<file path="src/rtl/uart_tx_mmio_pkg.sv">
// Shared definitions for the memory-mapped UART transmitter.
// Contents: register word offsets, STATUS bit positions, transmit FSM state
// encoding, and a helper that packs the STATUS byte.
// Ports: none (package).
package uart_tx_mmio_pkg;

   // Word offsets, decoded from mem_addr[3:2]
   localparam logic [1:0] REG_DATA   = 2'd0;
   localparam logic [1:0] REG_STATUS = 2'd1;

   // STATUS bit positions. A STATUS write with the OVF bit set clears OVF.
   localparam int STAT_BUSY      = 0;
   localparam int STAT_FULL      = 1;
   localparam int STAT_EMPTY     = 2;
   localparam int STAT_OVF       = 3;
   localparam int STAT_COUNT_LSB = 4;

   typedef enum logic [1:0] {
      ST_IDLE  = 2'd0,
      ST_START = 2'd1,
      ST_DATA  = 2'd2,
      ST_STOP  = 2'd3
   } tx_state_t;

   function automatic logic [7:0] status_byte(input logic       busy,
                                              input logic       full,
                                              input logic       empty,
                                              input logic       ovf,
                                              input logic [3:0] count);
      logic [7:0] s;
      s                       = '0;
      s[STAT_BUSY]            = busy;
      s[STAT_FULL]            = full;
      s[STAT_EMPTY]           = empty;
      s[STAT_OVF]             = ovf;
      s[STAT_COUNT_LSB +: 4]  = count;
      return s;
   endfunction

endpackage

</file>
<file path="src/rtl/uart_tx_mmio_sync_fifo.sv">
// Synchronous FIFO holding bytes waiting to be transmitted.
// Ports:
//   clk, resetn           - clock, synchronous active-low reset
//   push, push_data       - write one entry (ignored when full)
//   pop, pop_data         - pop_data shows the head combinationally; pop
//                           advances it (ignored when empty)
//   full, empty, count    - occupancy, count is $clog2(DEPTH)+1 bits wide
module uart_tx_mmio_sync_fifo #(
   parameter int WIDTH = 8,
   parameter int DEPTH = 4
) (
   input  logic                     clk,
   input  logic                     resetn,
   input  logic                     push,
   input  logic [WIDTH-1:0]         push_data,
   input  logic                     pop,
   output logic [WIDTH-1:0]         pop_data,
   output logic                     full,
   output logic                     empty,
   output logic [$clog2(DEPTH):0]   count
);

   localparam int PTR_W = $clog2(DEPTH);
   localparam logic [PTR_W:0] FULL_COUNT = (PTR_W+1)'(DEPTH);

   logic [WIDTH-1:0] mem [DEPTH];
   logic [PTR_W-1:0] wr_ptr_reg;
   logic [PTR_W-1:0] rd_ptr_reg;
   logic [PTR_W:0]   count_reg;
   logic             do_push;
   logic             do_pop;

   assign do_push  = push && !full;
   assign do_pop   = pop && !empty;
   assign full     = (count_reg == FULL_COUNT);
   assign empty    = (count_reg == '0);
   assign count    = count_reg;
   // The transmitter loads the head in the same cycle it pops, so the head
   // is read without a register stage.
   assign pop_data = mem[rd_ptr_reg];

   // Storage carries no reset; stale contents are unreachable once pointers reset.
   always_ff @(posedge clk) begin
      if (do_push) begin
         mem[wr_ptr_reg] <= push_data;
      end
   end

   // Power-of-two depth lets the pointers wrap by natural overflow.
   always_ff @(posedge clk) begin
      if (!resetn) begin
         wr_ptr_reg <= '0;
         rd_ptr_reg <= '0;
         count_reg  <= '0;
      end else begin
         if (do_push) wr_ptr_reg <= wr_ptr_reg + 1'b1;
         if (do_pop)  rd_ptr_reg <= rd_ptr_reg + 1'b1;
         case ({do_push, do_pop})
            2'b10:   count_reg <= count_reg + 1'b1;
            2'b01:   count_reg <= count_reg - 1'b1;
            default: count_reg <= count_reg;
         endcase
      end
   end

endmodule

</file>
<file path="src/rtl/uart_tx_mmio.sv">
// Memory-mapped UART transmitter (8N1) with a small TX FIFO.
// Register window: 16 bytes at BASE_ADDR. Word 0 = DATA (write-only, byte 0
// is queued), word 1 = STATUS (BUSY, FULL, EMPTY, OVF, count[7:4]).
// Ports:
//   clk, resetn  - clock, synchronous active-low reset
//   mem_addr     - byte address from the processor
//   mem_wdata    - write data
//   mem_wmask    - byte write enables, any bit set means write
//   mem_rstrb    - read strobe
//   mem_rdata    - registered read data, zero when the access missed the window
//   tx           - serial output, idle high
module uart_tx_mmio #(
   parameter int              XLEN         = 32,
   parameter logic [XLEN-1:0] BASE_ADDR    = 'h400000,
   parameter int              CLKS_PER_BIT = 104,
   parameter int              FIFO_DEPTH   = 4
) (
   input  logic            clk,
   input  logic            resetn,
   input  logic [XLEN-1:0] mem_addr,
   input  logic [XLEN-1:0] mem_wdata,
   input  logic [3:0]      mem_wmask,
   input  logic            mem_rstrb,
   output logic [XLEN-1:0] mem_rdata,
   output logic            tx
);

   import uart_tx_mmio_pkg::*;

   localparam int CNT_W  = $clog2(FIFO_DEPTH) + 1;
   localparam int BAUD_W = $clog2(CLKS_PER_BIT);
   localparam logic [BAUD_W-1:0] BAUD_LAST = BAUD_W'(CLKS_PER_BIT - 1);

   // Bus decode
   logic sel, wr_en, data_wr, status_wr, push_req, overflow;
   // FIFO interface
   logic             fifo_pop, fifo_full, fifo_empty;
   logic [7:0]       fifo_head;
   logic [CNT_W-1:0] fifo_count;
   // Transmitter state
   tx_state_t        state_reg;
   logic [BAUD_W-1:0] baud_reg;
   logic [2:0]       bit_idx_reg;
   logic [7:0]       shift_reg;
   logic             tx_reg;
   logic             ovf_reg;
   logic [XLEN-1:0]  rdata_reg;
   logic [XLEN-1:0]  status_word;
   logic             baud_done;
   logic             unused_bits;

   assign sel       = (mem_addr[XLEN-1:4] == BASE_ADDR[XLEN-1:4]);
   assign wr_en     = sel && (mem_wmask != 4'd0);
   assign data_wr   = wr_en && (mem_addr[3:2] == REG_DATA) && mem_wmask[0];
   assign status_wr = wr_en && (mem_addr[3:2] == REG_STATUS);
   // Fullness is judged before any same-cycle pop, so a write to a full FIFO
   // is always dropped.
   assign push_req  = data_wr && !fifo_full;
   assign overflow  = data_wr && fifo_full;

   assign baud_done = (baud_reg == BAUD_LAST);
   // Load a new byte from IDLE, or at the end of STOP so frames abut.
   assign fifo_pop  = !fifo_empty &&
                      ((state_reg == ST_IDLE) || ((state_reg == ST_STOP) && baud_done));

   uart_tx_mmio_sync_fifo #(
      .WIDTH (8),
      .DEPTH (FIFO_DEPTH)
   ) u_fifo (
      .clk       (clk),
      .resetn    (resetn),
      .push      (push_req),
      .push_data (mem_wdata[7:0]),
      .pop       (fifo_pop),
      .pop_data  (fifo_head),
      .full      (fifo_full),
      .empty     (fifo_empty),
      .count     (fifo_count)
   );

   always_ff @(posedge clk) begin
      if (!resetn) begin
         state_reg   <= ST_IDLE;
         baud_reg    <= '0;
         bit_idx_reg <= '0;
         shift_reg   <= '0;
         tx_reg      <= 1'b1;
      end else begin
         case (state_reg)
            ST_IDLE: begin
               if (!fifo_empty) begin
                  shift_reg <= fifo_head;
                  baud_reg  <= '0;
                  tx_reg    <= 1'b0;
                  state_reg <= ST_START;
               end
            end
            ST_START: begin
               if (baud_done) begin
                  baud_reg    <= '0;
                  bit_idx_reg <= '0;
                  tx_reg      <= shift_reg[0];
                  shift_reg   <= {1'b0, shift_reg[7:1]};
                  state_reg   <= ST_DATA;
               end else begin
                  baud_reg <= baud_reg + 1'b1;
               end
            end
            ST_DATA: begin
               if (baud_done) begin
                  baud_reg <= '0;
                  if (bit_idx_reg == 3'd7) begin
                     tx_reg    <= 1'b1;
                     state_reg <= ST_STOP;
                  end else begin
                     bit_idx_reg <= bit_idx_reg + 1'b1;
                     tx_reg      <= shift_reg[0];
                     shift_reg   <= {1'b0, shift_reg[7:1]};
                  end
               end else begin
                  baud_reg <= baud_reg + 1'b1;
               end
            end
            ST_STOP: begin
               if (baud_done) begin
                  baud_reg <= '0;
                  if (!fifo_empty) begin
                     shift_reg <= fifo_head;
                     tx_reg    <= 1'b0;
                     state_reg <= ST_START;
                  end else begin
                     state_reg <= ST_IDLE;
                  end
               end else begin
                  baud_reg <= baud_reg + 1'b1;
               end
            end
            default: state_reg <= ST_IDLE;
         endcase
      end
   end

   assign status_word = {{(XLEN-8){1'b0}},
                         status_byte(state_reg != ST_IDLE, fifo_full, fifo_empty,
                                     ovf_reg, 4'(fifo_count))};

   always_ff @(posedge clk) begin
      if (!resetn) begin
         ovf_reg   <= 1'b0;
         rdata_reg <= '0;
      end else begin
         // A dropped byte outranks a clear in the same cycle.
         if (overflow) begin
            ovf_reg <= 1'b1;
         end else if (status_wr && mem_wdata[STAT_OVF]) begin
            ovf_reg <= 1'b0;
         end
         // Held between strobes; a strobe outside the window reads zero.
         if (mem_rstrb) begin
            rdata_reg <= (sel && (mem_addr[3:2] == REG_STATUS)) ? status_word : '0;
         end
      end
   end

   assign mem_rdata = rdata_reg;
   assign tx        = tx_reg;

   // Address byte offset and upper write-data bytes carry no meaning here.
   assign unused_bits = ^{mem_addr[1:0], mem_wdata[XLEN-1:8]};

endmodule

</file>
<file path="config.mk">
export PLATFORM = ihp-sg13g2
export DESIGN_NAME = uart_tx_mmio
export DESIGN_NICKNAME = d
export VERILOG_FILES = /design/src/rtl/uart_tx_mmio_pkg.sv /design/src/rtl/uart_tx_mmio_sync_fifo.sv /design/src/rtl/uart_tx_mmio.sv
export SDC_FILE = /design/constraint.sdc
export NUM_CORES = 1
export LEC_CHECK = 0
export ABC_AREA = 1
export BUFFER_PORTS_ARGS = -buffer_cell sg13g2_buf_2
export CELL_PAD_IN_SITES_DETAIL_PLACEMENT = 0
export CELL_PAD_IN_SITES_GLOBAL_PLACEMENT = 2
export CORE_MARGIN = 20
export CORE_UTILIZATION = 34
export CTS_BUF_LIST = sg13g2_buf_4 sg13g2_buf_8
export CTS_CLUSTER_DIAMETER = 80
export DETAILED_ROUTE_END_ITERATION = 10
export PLACE_DENSITY = 0.91
export REMOVE_ABC_BUFFERS = 1
export SLEW_MARGIN = 5
export SYNTH_ARGS = -nofsm -noshare
export SYNTH_HDL_FRONTEND = slang
export SYNTH_SLANG_ARGS = --single-unit
</file>
<file path="constraint.sdc">
create_clock -name clk -period 1.5 [get_ports clk]
set_clock_uncertainty 0.05 [all_clocks]
set_input_delay 0.3 -clock clk [delete_from_list [all_inputs] [get_ports clk]]
set_output_delay 0.3 -clock clk [all_outputs]
set_load 0.02 [all_outputs]
</file>
==> impl_metrics.tcl, run 1 <==
set metrics [dict create \
    hold_buffers 0 \
    hpwl_um 9630 \
    power.leakage_nw 697 \
    setup_tns_ns 0 \
    antenna_found_initial 0 \
    drtAntennaViolNets 0 \
    finalHoldViolations 0 \
    syn-instance-count 451 \
    drv_fanout 1 \
    ir_drop_v 0.00446 \
    wl_um 11800 \
    post-route-min-period_ns 1.33 \
    grt_pass1_vias 3285 \
    largest_reg_flops 32 \
    clockBufferDepth 2 \
    fmax_mhz 753 \
    slew_headroom_pct 90.1 \
    cts_setup_buffers 0 \
    grt_max_degree 17 \
    cp.buffers_inverters 3 \
    avgSynthCellArea_um2 14.9 \
    start_util_pct 35.2 \
    crit_type "register to register" \
    ys_seq_area_share_pct 51.1 \
    slowest_delay_ns 0.20 \
    grt_pass1_wl_um 19500 \
    detail_route.wl_per_cell_um 19.0 \
    grt_use_total_pct 5.14 \
    routed-via-count 3066 \
    drive_above_1_share_pct 18.3 \
    violations "max-fanout violations" \
    status "finished, violations left" \
    gp_congestion 0.577 \
    layout-area-overhead-vs-synth_pct 24.1 \
    endpoint_kind "register" \
    cts_tree "built" \
    drv_slew 0 \
    drcViolationCount 0 \
    total_power_mw 5.06 \
    critPathSlowestCell "dfrbpq_1" \
    whs_ns 0.204 \
    multiInputGateArea_mm2 0.00262 \
    tightest_slew_ns 0.249 \
    critPathTopFamily "simple AND/OR/NAND/NOR gates" \
    cts-root-buf "buf_8" \
    cts_made_buffers 17 \
    holdCritPathClass "input pin to register" \
    cts_htree_levels 4 \
    cp-start-kind "register" \
    tap_cells 0 \
    die_w_um 180 \
    setup_viol 0 \
    synth_cell_types 30 \
    final_net_count 685 \
    grt.overflow.total 0 \
    cp_common_cell "o21ai_1" \
    cp.required_ns 1.55 \
    syn_area_mm2 0.00671 \
    die-area_mm2 0.0326 \
    register_area_mm2 0.00343 \
    io_buffers 52 \
    layout_common_cells "70 x dfrbpq_1, 70 x tiehi, 67 x inv_1" \
    clkTransAtPathRegs_ns 0.03 \
    clk-insertion-delay-late_ns 0.23 \
    drtIter0Drc 144 \
    clock_sinks 70 \
    critPathMaxFanout 7 \
    core_mm2 0.0191 \
    vias_per_cell 4.93 \
    ios 104 \
    p_per_area_mw_per_mm2 608 \
    rsz0062_at_grt "false" \
    min_period_over_period_pct 88.5 \
    drv_cap 0 \
    arrival_ns 1.38 \
    fp-row-count 36 \
    yosys_warnings 1 \
    first_pass_iters 4 \
    n_antenna_cell 0 \
    synth_seq_cells 70 \
    path_cells "nand2_1 > nor3_1 > nand2_2 > inv_1 > nor2_1 > inv_2 > o21ai_1 > nor2_2 > buf_1 > o21ai_1 > a21oi_1" \
    die_h_um 180 \
    n_fill_cell 1213 \
]
==> path summary, 6_finish.rpt <==
kind | start | endpoint | slack (ns) | depth (start not counted)
worst max-delay path | baud_reg[5] | shift_reg[4] | 0.17 | 11
worst min register to register | bit_idx_reg[1] | bit_idx_reg[1] | 0.24 | 2
worst min-delay path | mem_wdata[5] | u_fifo.mem[1][5] | 0.20 | 3
worst max register to register | baud_reg[5] | shift_reg[4] | 0.17 | 11
==> worst register-to-register path: stages, from the launching register on <==
cell and delay, ns:
dfrbpq_1 0.20, nand2_1 0.06, nor3_1 0.12, nand2_2 0.08
inv_1 0.05, nor2_1 0.07, inv_2 0.05, o21ai_1 0.08
nor2_2 0.11, buf_1 0.18, o21ai_1 0.09, a21oi_1 0.06
==> routing by layer <==
metal   global-route usage [%]  wire [µm]
Metal5                       0          0
Metal4                       0         36
Metal3                    8.87       5670
Metal2                    12.0       6100
==> Yosys cell counts (all sizes together) <==
cell | count | area (µm²)
a21o | 2 | 25.4
a221oi | 1 | 14.5
o21ai | 51 | 463
buf | 37 | 310
nand3 | 13 | 118
nor2b | 6 | 58.1
xor2 | 1 | 14.5
tiehi | 1 | 7.26
mux2 | 10 | 181
nand2 | 57 | 454
and2 | 2 | 18.1
nand2b | 2 | 18.1
a22oi | 2 | 21.7
tielo | 1 | 7.26
dfrbpq | 70 | 3430
nor3 | 16 | 160
inv | 60 | 332
a21oi | 58 | 526
nor2 | 56 | 490
nand4 | 2 | 21.8
xnor2 | 1 | 14.5
nor4 | 2 | 21.8
==> power breakdown <==
group,internal (mW),switching [mW]
clock network,0.843,0.531
logic,0.292,0.584
registers,2.72,0.0805
total,3.86,1.20
==> per-stage QoR <==
| step | std cells | util, % | instance area (µm²) | setup WS (ns) |
|---|---|---|---|---|
| 2_1_floorplan | 507 | - | 7070 | 0.0896 |
| 3_3_place_gp | 595 | 41.2 | 7860 | 0.0105 |
| 3_5_place_dp | 595 | 41.2 | 7860 | 0.00556 |
| 4_1_cts | 622 | 43.6 | 8320 | 0.146 |
| 5_1_grt | 622 | 43.6 | 8320 | 0.00432 |
| 6_report | 622 | 43.6 | 8320 | 0.172 |
==> layout make-up <==
type | count | area share [%]
Clock buffer | 17 | 4.82
Clock inverter | 10 | 0.654
Timing Repair Buffer | 88 | 9.49
Multi-Input combinational cell | 282 | 31.5
Inverter | 60 | 3.99
Sequential cell | 70 | 41.2
Tie cell | 95 | 8.29
==> logic make-up after synthesis <==
group	count (synthesis)	synth area share, %
other	2	0.216
XOR/XNOR	2	0.433
buffers and inverters	97	9.58
AND/OR/NAND/NOR	156	20.3
multiplexers	10	2.71
AO/OA/AOI/OAI	114	15.7
flip-flops	70	51.1
==> timing repair <==
action                     in CTS  in global routing
gates resized for setup         0                  1
setup endpoints to repair       0                  2
hold endpoints to repair        0                  0
(Power assumes the default switching activity.)
==> run 2, diff against run 1 <==
CELL_PAD_IN_SITES_DETAIL_PLACEMENT = 1   (was 0)
==> impl_metrics.tcl, run 2 (same netlist as run 1, synthesis figures left out) <==
set metrics [dict create \
    status "finished, violations left" \
    violations "max-fanout violations" \
    setup_viol 0 \
    start_util_pct 35.2 \
    routed-via-count 3158 \
    cts_htree_levels 4 \
    holdCritPathClass "input pin to register" \
    grt_use_total_pct 5.76 \
    arrival_ns 1.39 \
    rsz0062_at_grt "false" \
    fmax_mhz 747 \
    die-area_mm2 0.0326 \
    wl_metal4_um 80 \
    clkTransAtPathRegs_ns 0.03 \
    drv_slew 0 \
    cts-root-buf "buf_8" \
    clockBufferDepth 2 \
    dr_wl_metal3_um 5990 \
    wl_metal2_um 7370 \
    cts_tree "built" \
    post-place-ws_ns -0.0785 \
    detail_route.wl_per_cell_um 21.6 \
    slew_headroom_pct 90.5 \
    p_per_area_mw_per_mm2 610 \
    antenna_found_initial 0 \
    drcViolationCount 0 \
    ir_drop_v 0.00416 \
    finalNonFillerCells 622 \
    layout_common_cells "70 x dfrbpq_1, 70 x tiehi, 67 x inv_1" \
    n_antenna_cell 0 \
    total_power_mw 5.08 \
    drtIter0Drc 120 \
    fp-row-count 36 \
    grt.overflow.total 0 \
    tightest_slew_ns 0.238 \
    io_buffers 52 \
    drive_above_1_share_pct 18.5 \
    grt_pass1_vias 3425 \
    clk-insertion-delay-late_ns 0.23 \
    cts_made_buffers 17 \
    clock_sinks 70 \
    cts_setup_buffers 0 \
    ios 104 \
    die_w_um 180 \
    drv_cap 0 \
    post-route-min-period_ns 1.34 \
    die_h_um 180 \
    grt_max_degree 17 \
    min_period_over_period_pct 89.2 \
    largest_reg_flops 32 \
    layout-area-overhead-vs-synth_pct 24.1 \
    tap_cells 0 \
    cp.required_ns 1.55 \
    dp_cells 595 \
    hold_buffers 0 \
    drtAntennaViolNets 0 \
    gp_congestion 0.577 \
    power.leakage_nw 645 \
    drv_fanout 1 \
    core_mm2 0.0191 \
    endpoint_kind "register" \
    first_pass_iters 6 \
    final_net_count 685 \
    wl_um 13400 \
    setup_ws_ns 0.162 \
    grt_pass1_wl_um 21500 \
    vias_per_cell 5.08 \
    critPathMaxFanout 7 \
    hpwl_um 10800 \
    finalHoldViolations 0 \
    cp-start-kind "register" \
    crit_type "register to register" \
]
==> run 2: cell count changes in the layout (fill, tap and decap cells not counted) <==
cell | before | now
nor2_1 | 32 | 31
nor2_2 | 24 | 25
==> run 2: routing by layer <==
metal   global-route usage (%)  vias to the layer above  part of all wire (%)
Metal4                       0                        0                  0.60
Metal3                    9.15                       18                    45
Metal1                       -                     1742                     -
Metal5                       0                        -                     0
Metal2                    14.5                     1398                    55
==> run 2: power by group <==
group | internal, mW | switching, mW
logic | 0.294 | 0.600
clock network | 0.843 | 0.532
registers | 2.72 | 0.0842
==> run 2: repair_timing <==
action,4_1_cts,5_1_grt
hold endpoints to repair,0,0
setup endpoints to repair,0,3
resized for setup,0,2
==> run 2: final cells by class <==
| type | count | area, µm² |
|---|---|---|
| Fill cell | 1415 | 10800 |
| Sequential cell | 70 | 3430 |
| Multi-Input combinational cell | 282 | 2630 |
| Timing Repair Buffer | 88 | 789 |
| Tie cell | 95 | 689 |
| Clock buffer | 17 | 401 |
| Inverter | 60 | 332 |
| Clock inverter | 10 | 54.4 |
==> run 2: worst max-delay path: stages, from the launching register on <==
cell and delay (ns):
dfrbpq_1 0.20, nand2_1 0.06, nor3_1 0.11, nand2_2 0.09, inv_1 0.06, nor2_1 0.07, inv_2 0.05, o21ai_1 0.08
nor2_2 0.11, buf_1 0.17, o21ai_1 0.09, a21oi_1 0.07
==> run 2: final timing paths <==
path	from	endpoint	slack [ns]	cells after the start
worst max-delay path	baud_reg[5]	shift_reg[4]	0.16	11
worst max register to register	baud_reg[5]	shift_reg[4]	0.16	11
worst min register to register	u_fifo.mem[2][4]	u_fifo.mem[2][4]	0.24	2
worst min-delay path	mem_wdata[1]	u_fifo.mem[1][1]	0.21	3
==> run 2: stage by stage <==
| stage | hold WS, ns | TNS (ns) | utilization (%) | cell area, µm² |
|---|---|---|---|---|
| 6_report | 0.206 | 0 | 43.6 | 8320 |
| 4_1_cts | 0.193 | 0 | 43.6 | 8320 |
| 2_1_floorplan | 0.215 | 0 | - | 7070 |
| 3_3_place_gp | 0.229 | 0 | 41.2 | 7860 |
| 3_5_place_dp | 0.239 | -0.178 | 41.2 | 7860 |
| 5_1_grt | 0.194 | 0 | 43.6 | 8320 |
==> run 3, diff against run 2 <==
ABC_AREA = not set   (was 1)
CORE_MARGIN = not set   (was 20)
CORE_UTILIZATION = 37   (was 34)
PLACE_DENSITY = 0.93   (was 0.91)
==> impl_metrics.tcl, run 3 <==
set metrics [dict create \
    status "finished, violations left" \
    violations "max-fanout violations" \
    crit_type "register to register" \
    cts_tree "built" \
    netlist_top_cells_area "dfrbpq_1 53%, mux2_1 11%, mux4_1 4.7%" \
    cts_htree_levels 4 \
    combPwrFrac_pct 22.8 \
    arrival_ns 1.53 \
    hpwl_um 9230 \
    tap_cells 0 \
    final_cell_area_mm2 0.00803 \
    gp_congestion 0.597 \
    syn-instance-count 337 \
    cp-start-kind "register" \
    register_area_mm2 0.00343 \
    die_w_um 167 \
    dpl-instance-area_mm2 0.00759 \
    drive_above_1_share_pct 17.1 \
    ios 104 \
    p_per_area_mw_per_mm2 657 \
    drtIter0Drc 152 \
    start_util_pct 38.3 \
    rsz0062_at_grt "false" \
    clk-insertion-delay-late_ns 0.34 \
    drcViolationCount 0 \
    synth_seq_cells 70 \
    holdCritPathClass "input pin to register" \
    die_h_um 167 \
    total_power_mw 5.28 \
    grt_use_total_pct 6.11 \
    fmax_mhz 737 \
    syn_area_mm2 0.00650 \
    clockBufferDepth 2 \
    wl_um 11900 \
    ys_seq_area_share_pct 52.8 \
    p_sw_share_pct 21.7 \
    p_clk_share_pct 25.6 \
    detail_route.wl_per_cell_um 24.0 \
    post-route-min-period_ns 1.36 \
    cts_made_buffers 17 \
    synth_flop_cell "dfrbpq_1" \
    endpoint_kind "register" \
    min_period_over_period_pct 90.4 \
    tightest_slew_ns 0.300 \
    cts_setup_buffers 0 \
    multiInputGateArea_mm2 0.00268 \
    layout_common_cells "70 x dfrbpq_1, 70 x tiehi, 56 x buf_2" \
    n_fill_cell 1166 \
    netlist_top_cells_count "70 x dfrbpq_1, 41 x mux2_1, 36 x buf_1, 35 x nor2_1, 28 x nand2_1" \
    first_pass_iters 4 \
    synth_top_area_share_pct 52.8 \
    fp-row-count 34 \
    grt_pass1_wl_um 19500 \
    cts-root-buf "buf_4" \
    vias_per_cell 5.27 \
    drv_cap 0 \
    n_antenna_cell 0 \
    synthXorXnorAreaFrac_pct 2.46 \
    cts_resized 0 \
    synth_area_leader_cell "dfrbpq_1" \
    avgSynthCellArea_um2 19.3 \
    synth_comb_area_leader "multiplexers" \
    ir_drop_v 0.00602 \
    grt.overflow.total 0 \
    synth_mux_area_share_pct 16.5 \
    clock_sinks 70 \
    grt_max_degree 17 \
    largest_reg_flops 32 \
    setup_tns_ns 0 \
    power.leakage_nw 546 \
    yosys.cell_count.top_type "dfrbpq_1" \
    drtAntennaViolNets 0 \
    switchingPower_mw 1.15 \
    grt_pass1_vias 2921 \
    setup_viol 0 \
    io_buffers 52 \
    finalHoldViolations 0 \
    yosys.area_share.simple_pct 16.3 \
    final_net_count 560 \
    core_mm2 0.0170 \
    antenna_found_initial 0 \
    p_int_mw 4.13 \
    slew_headroom_pct 88.0 \
    layout-area-overhead-vs-synth_pct 23.7 \
    drv_slew 0 \
    pwr-share-seq_pct 51.6 \
    cp.required_ns 1.67 \
    hold_buffers 0 \
    die-area_mm2 0.0281 \
    post-route-util_pct 47.3 \
    drv_fanout 1 \
    routed-via-count 2618 \
    clkTransAtPathRegs_ns 0.04 \
    yosys_warnings 1 \
    synth_cell_types 37 \
    synth_compound_area_share_pct 6.08 \
    critPathMaxFanout 7 \
]
run 3: cell types whose count changed after synthesis, sizes merged, moves of 12 or more:
cell,delta
o21ai,-41
mux2,+32
inv,-54
nor2,-21
nand2,-28
nor3,-12
a21oi,-44
run 3: logic make-up (layout without fill, tap and decap cells):
logic type,count (synthesis),count (layout)
and+or+nand+nor,118,118
DFF,70,70
muxes,50,50
buffers and inverters,47,114
AOI/OAI and AO/OA,39,39
xor gates and xnor gates,11,11
other,2,95
run 3: worst max-delay path, cell delays in order, from the launching register on:
cell,delay [ns]
dfrbpq_1,0.22
and3_1,0.17
nand4_1,0.22
a21oi_2,0.22
nand2b_1,0.12
mux2_2,0.11
mux2_1,0.15
run 3: layer usage:
| metal | GRT usage, % | vias to the layer above | part of all wire (%) | wire length (µm) |
|---|---|---|---|---|
| Metal1 | - | 1431 | - | - |
| Metal2 | 15.9 | 1163 | 56 | 6680 |
| Metal3 | 9.15 | 24 | 43 | 5120 |
| Metal5 | 0 | - | 0 | 0 |
| Metal4 | 0.146 | 0 | 1.1 | 130 |
run 3: metrics by stage:
| stage | instances | hold WS, ns | setup slack [ns] |
|---|---|---|---|
| after floorplan | 389 | 0.222 | -0.195 |
| after global placement | 470 | 0.230 | -0.144 |
| after detailed placement | 470 | 0.239 | -0.197 |
| after CTS | 497 | 0.116 | 0.140 |
| after global routing | 497 | 0.101 | 0.0133 |
| final | 497 | 0.127 | 0.144 |
run 3: area by class of cell:
cell class,count,area share [%]
Timing Repair Buffer,81,9.37
Sequential cell,70,42.7
Inverter,6,0.407
Clock inverter,10,0.678
Multi-Input combinational cell,218,33.4
Tie cell,95,8.58
Clock buffer,17,4.88
run 3: path summary, 6_finish.rpt:
| kind | startpoint | end | slack [ns] | cells after the start |
|---|---|---|---|---|
| worst min register to register | shift_reg[4] | shift_reg[4] | 0.25 | 2 |
| worst max-delay path | baud_reg[0] | u_fifo.count[1] | 0.14 | 6 |
| worst min-delay path | mem_wdata[5] | u_fifo.mem[1][5] | 0.13 | 2 |
| worst max register to register | baud_reg[0] | u_fifo.count[1] | 0.14 | 6 |
run 3: power groups by stage:
| stage | Sequential, mW | Clock (mW) | Combinational, mW |
|---|---|---|---|
| after floorplan | 2.81 | 0 | 0.794 |
| after global placement | 2.75 | 0 | 1.17 |
| after detailed placement | 2.75 | 0 | 1.20 |
| after CTS | 2.73 | 1.38 | 1.20 |
| after global routing | 2.73 | 1.47 | 1.31 |
| final | 2.72 | 1.35 | 1.20 |
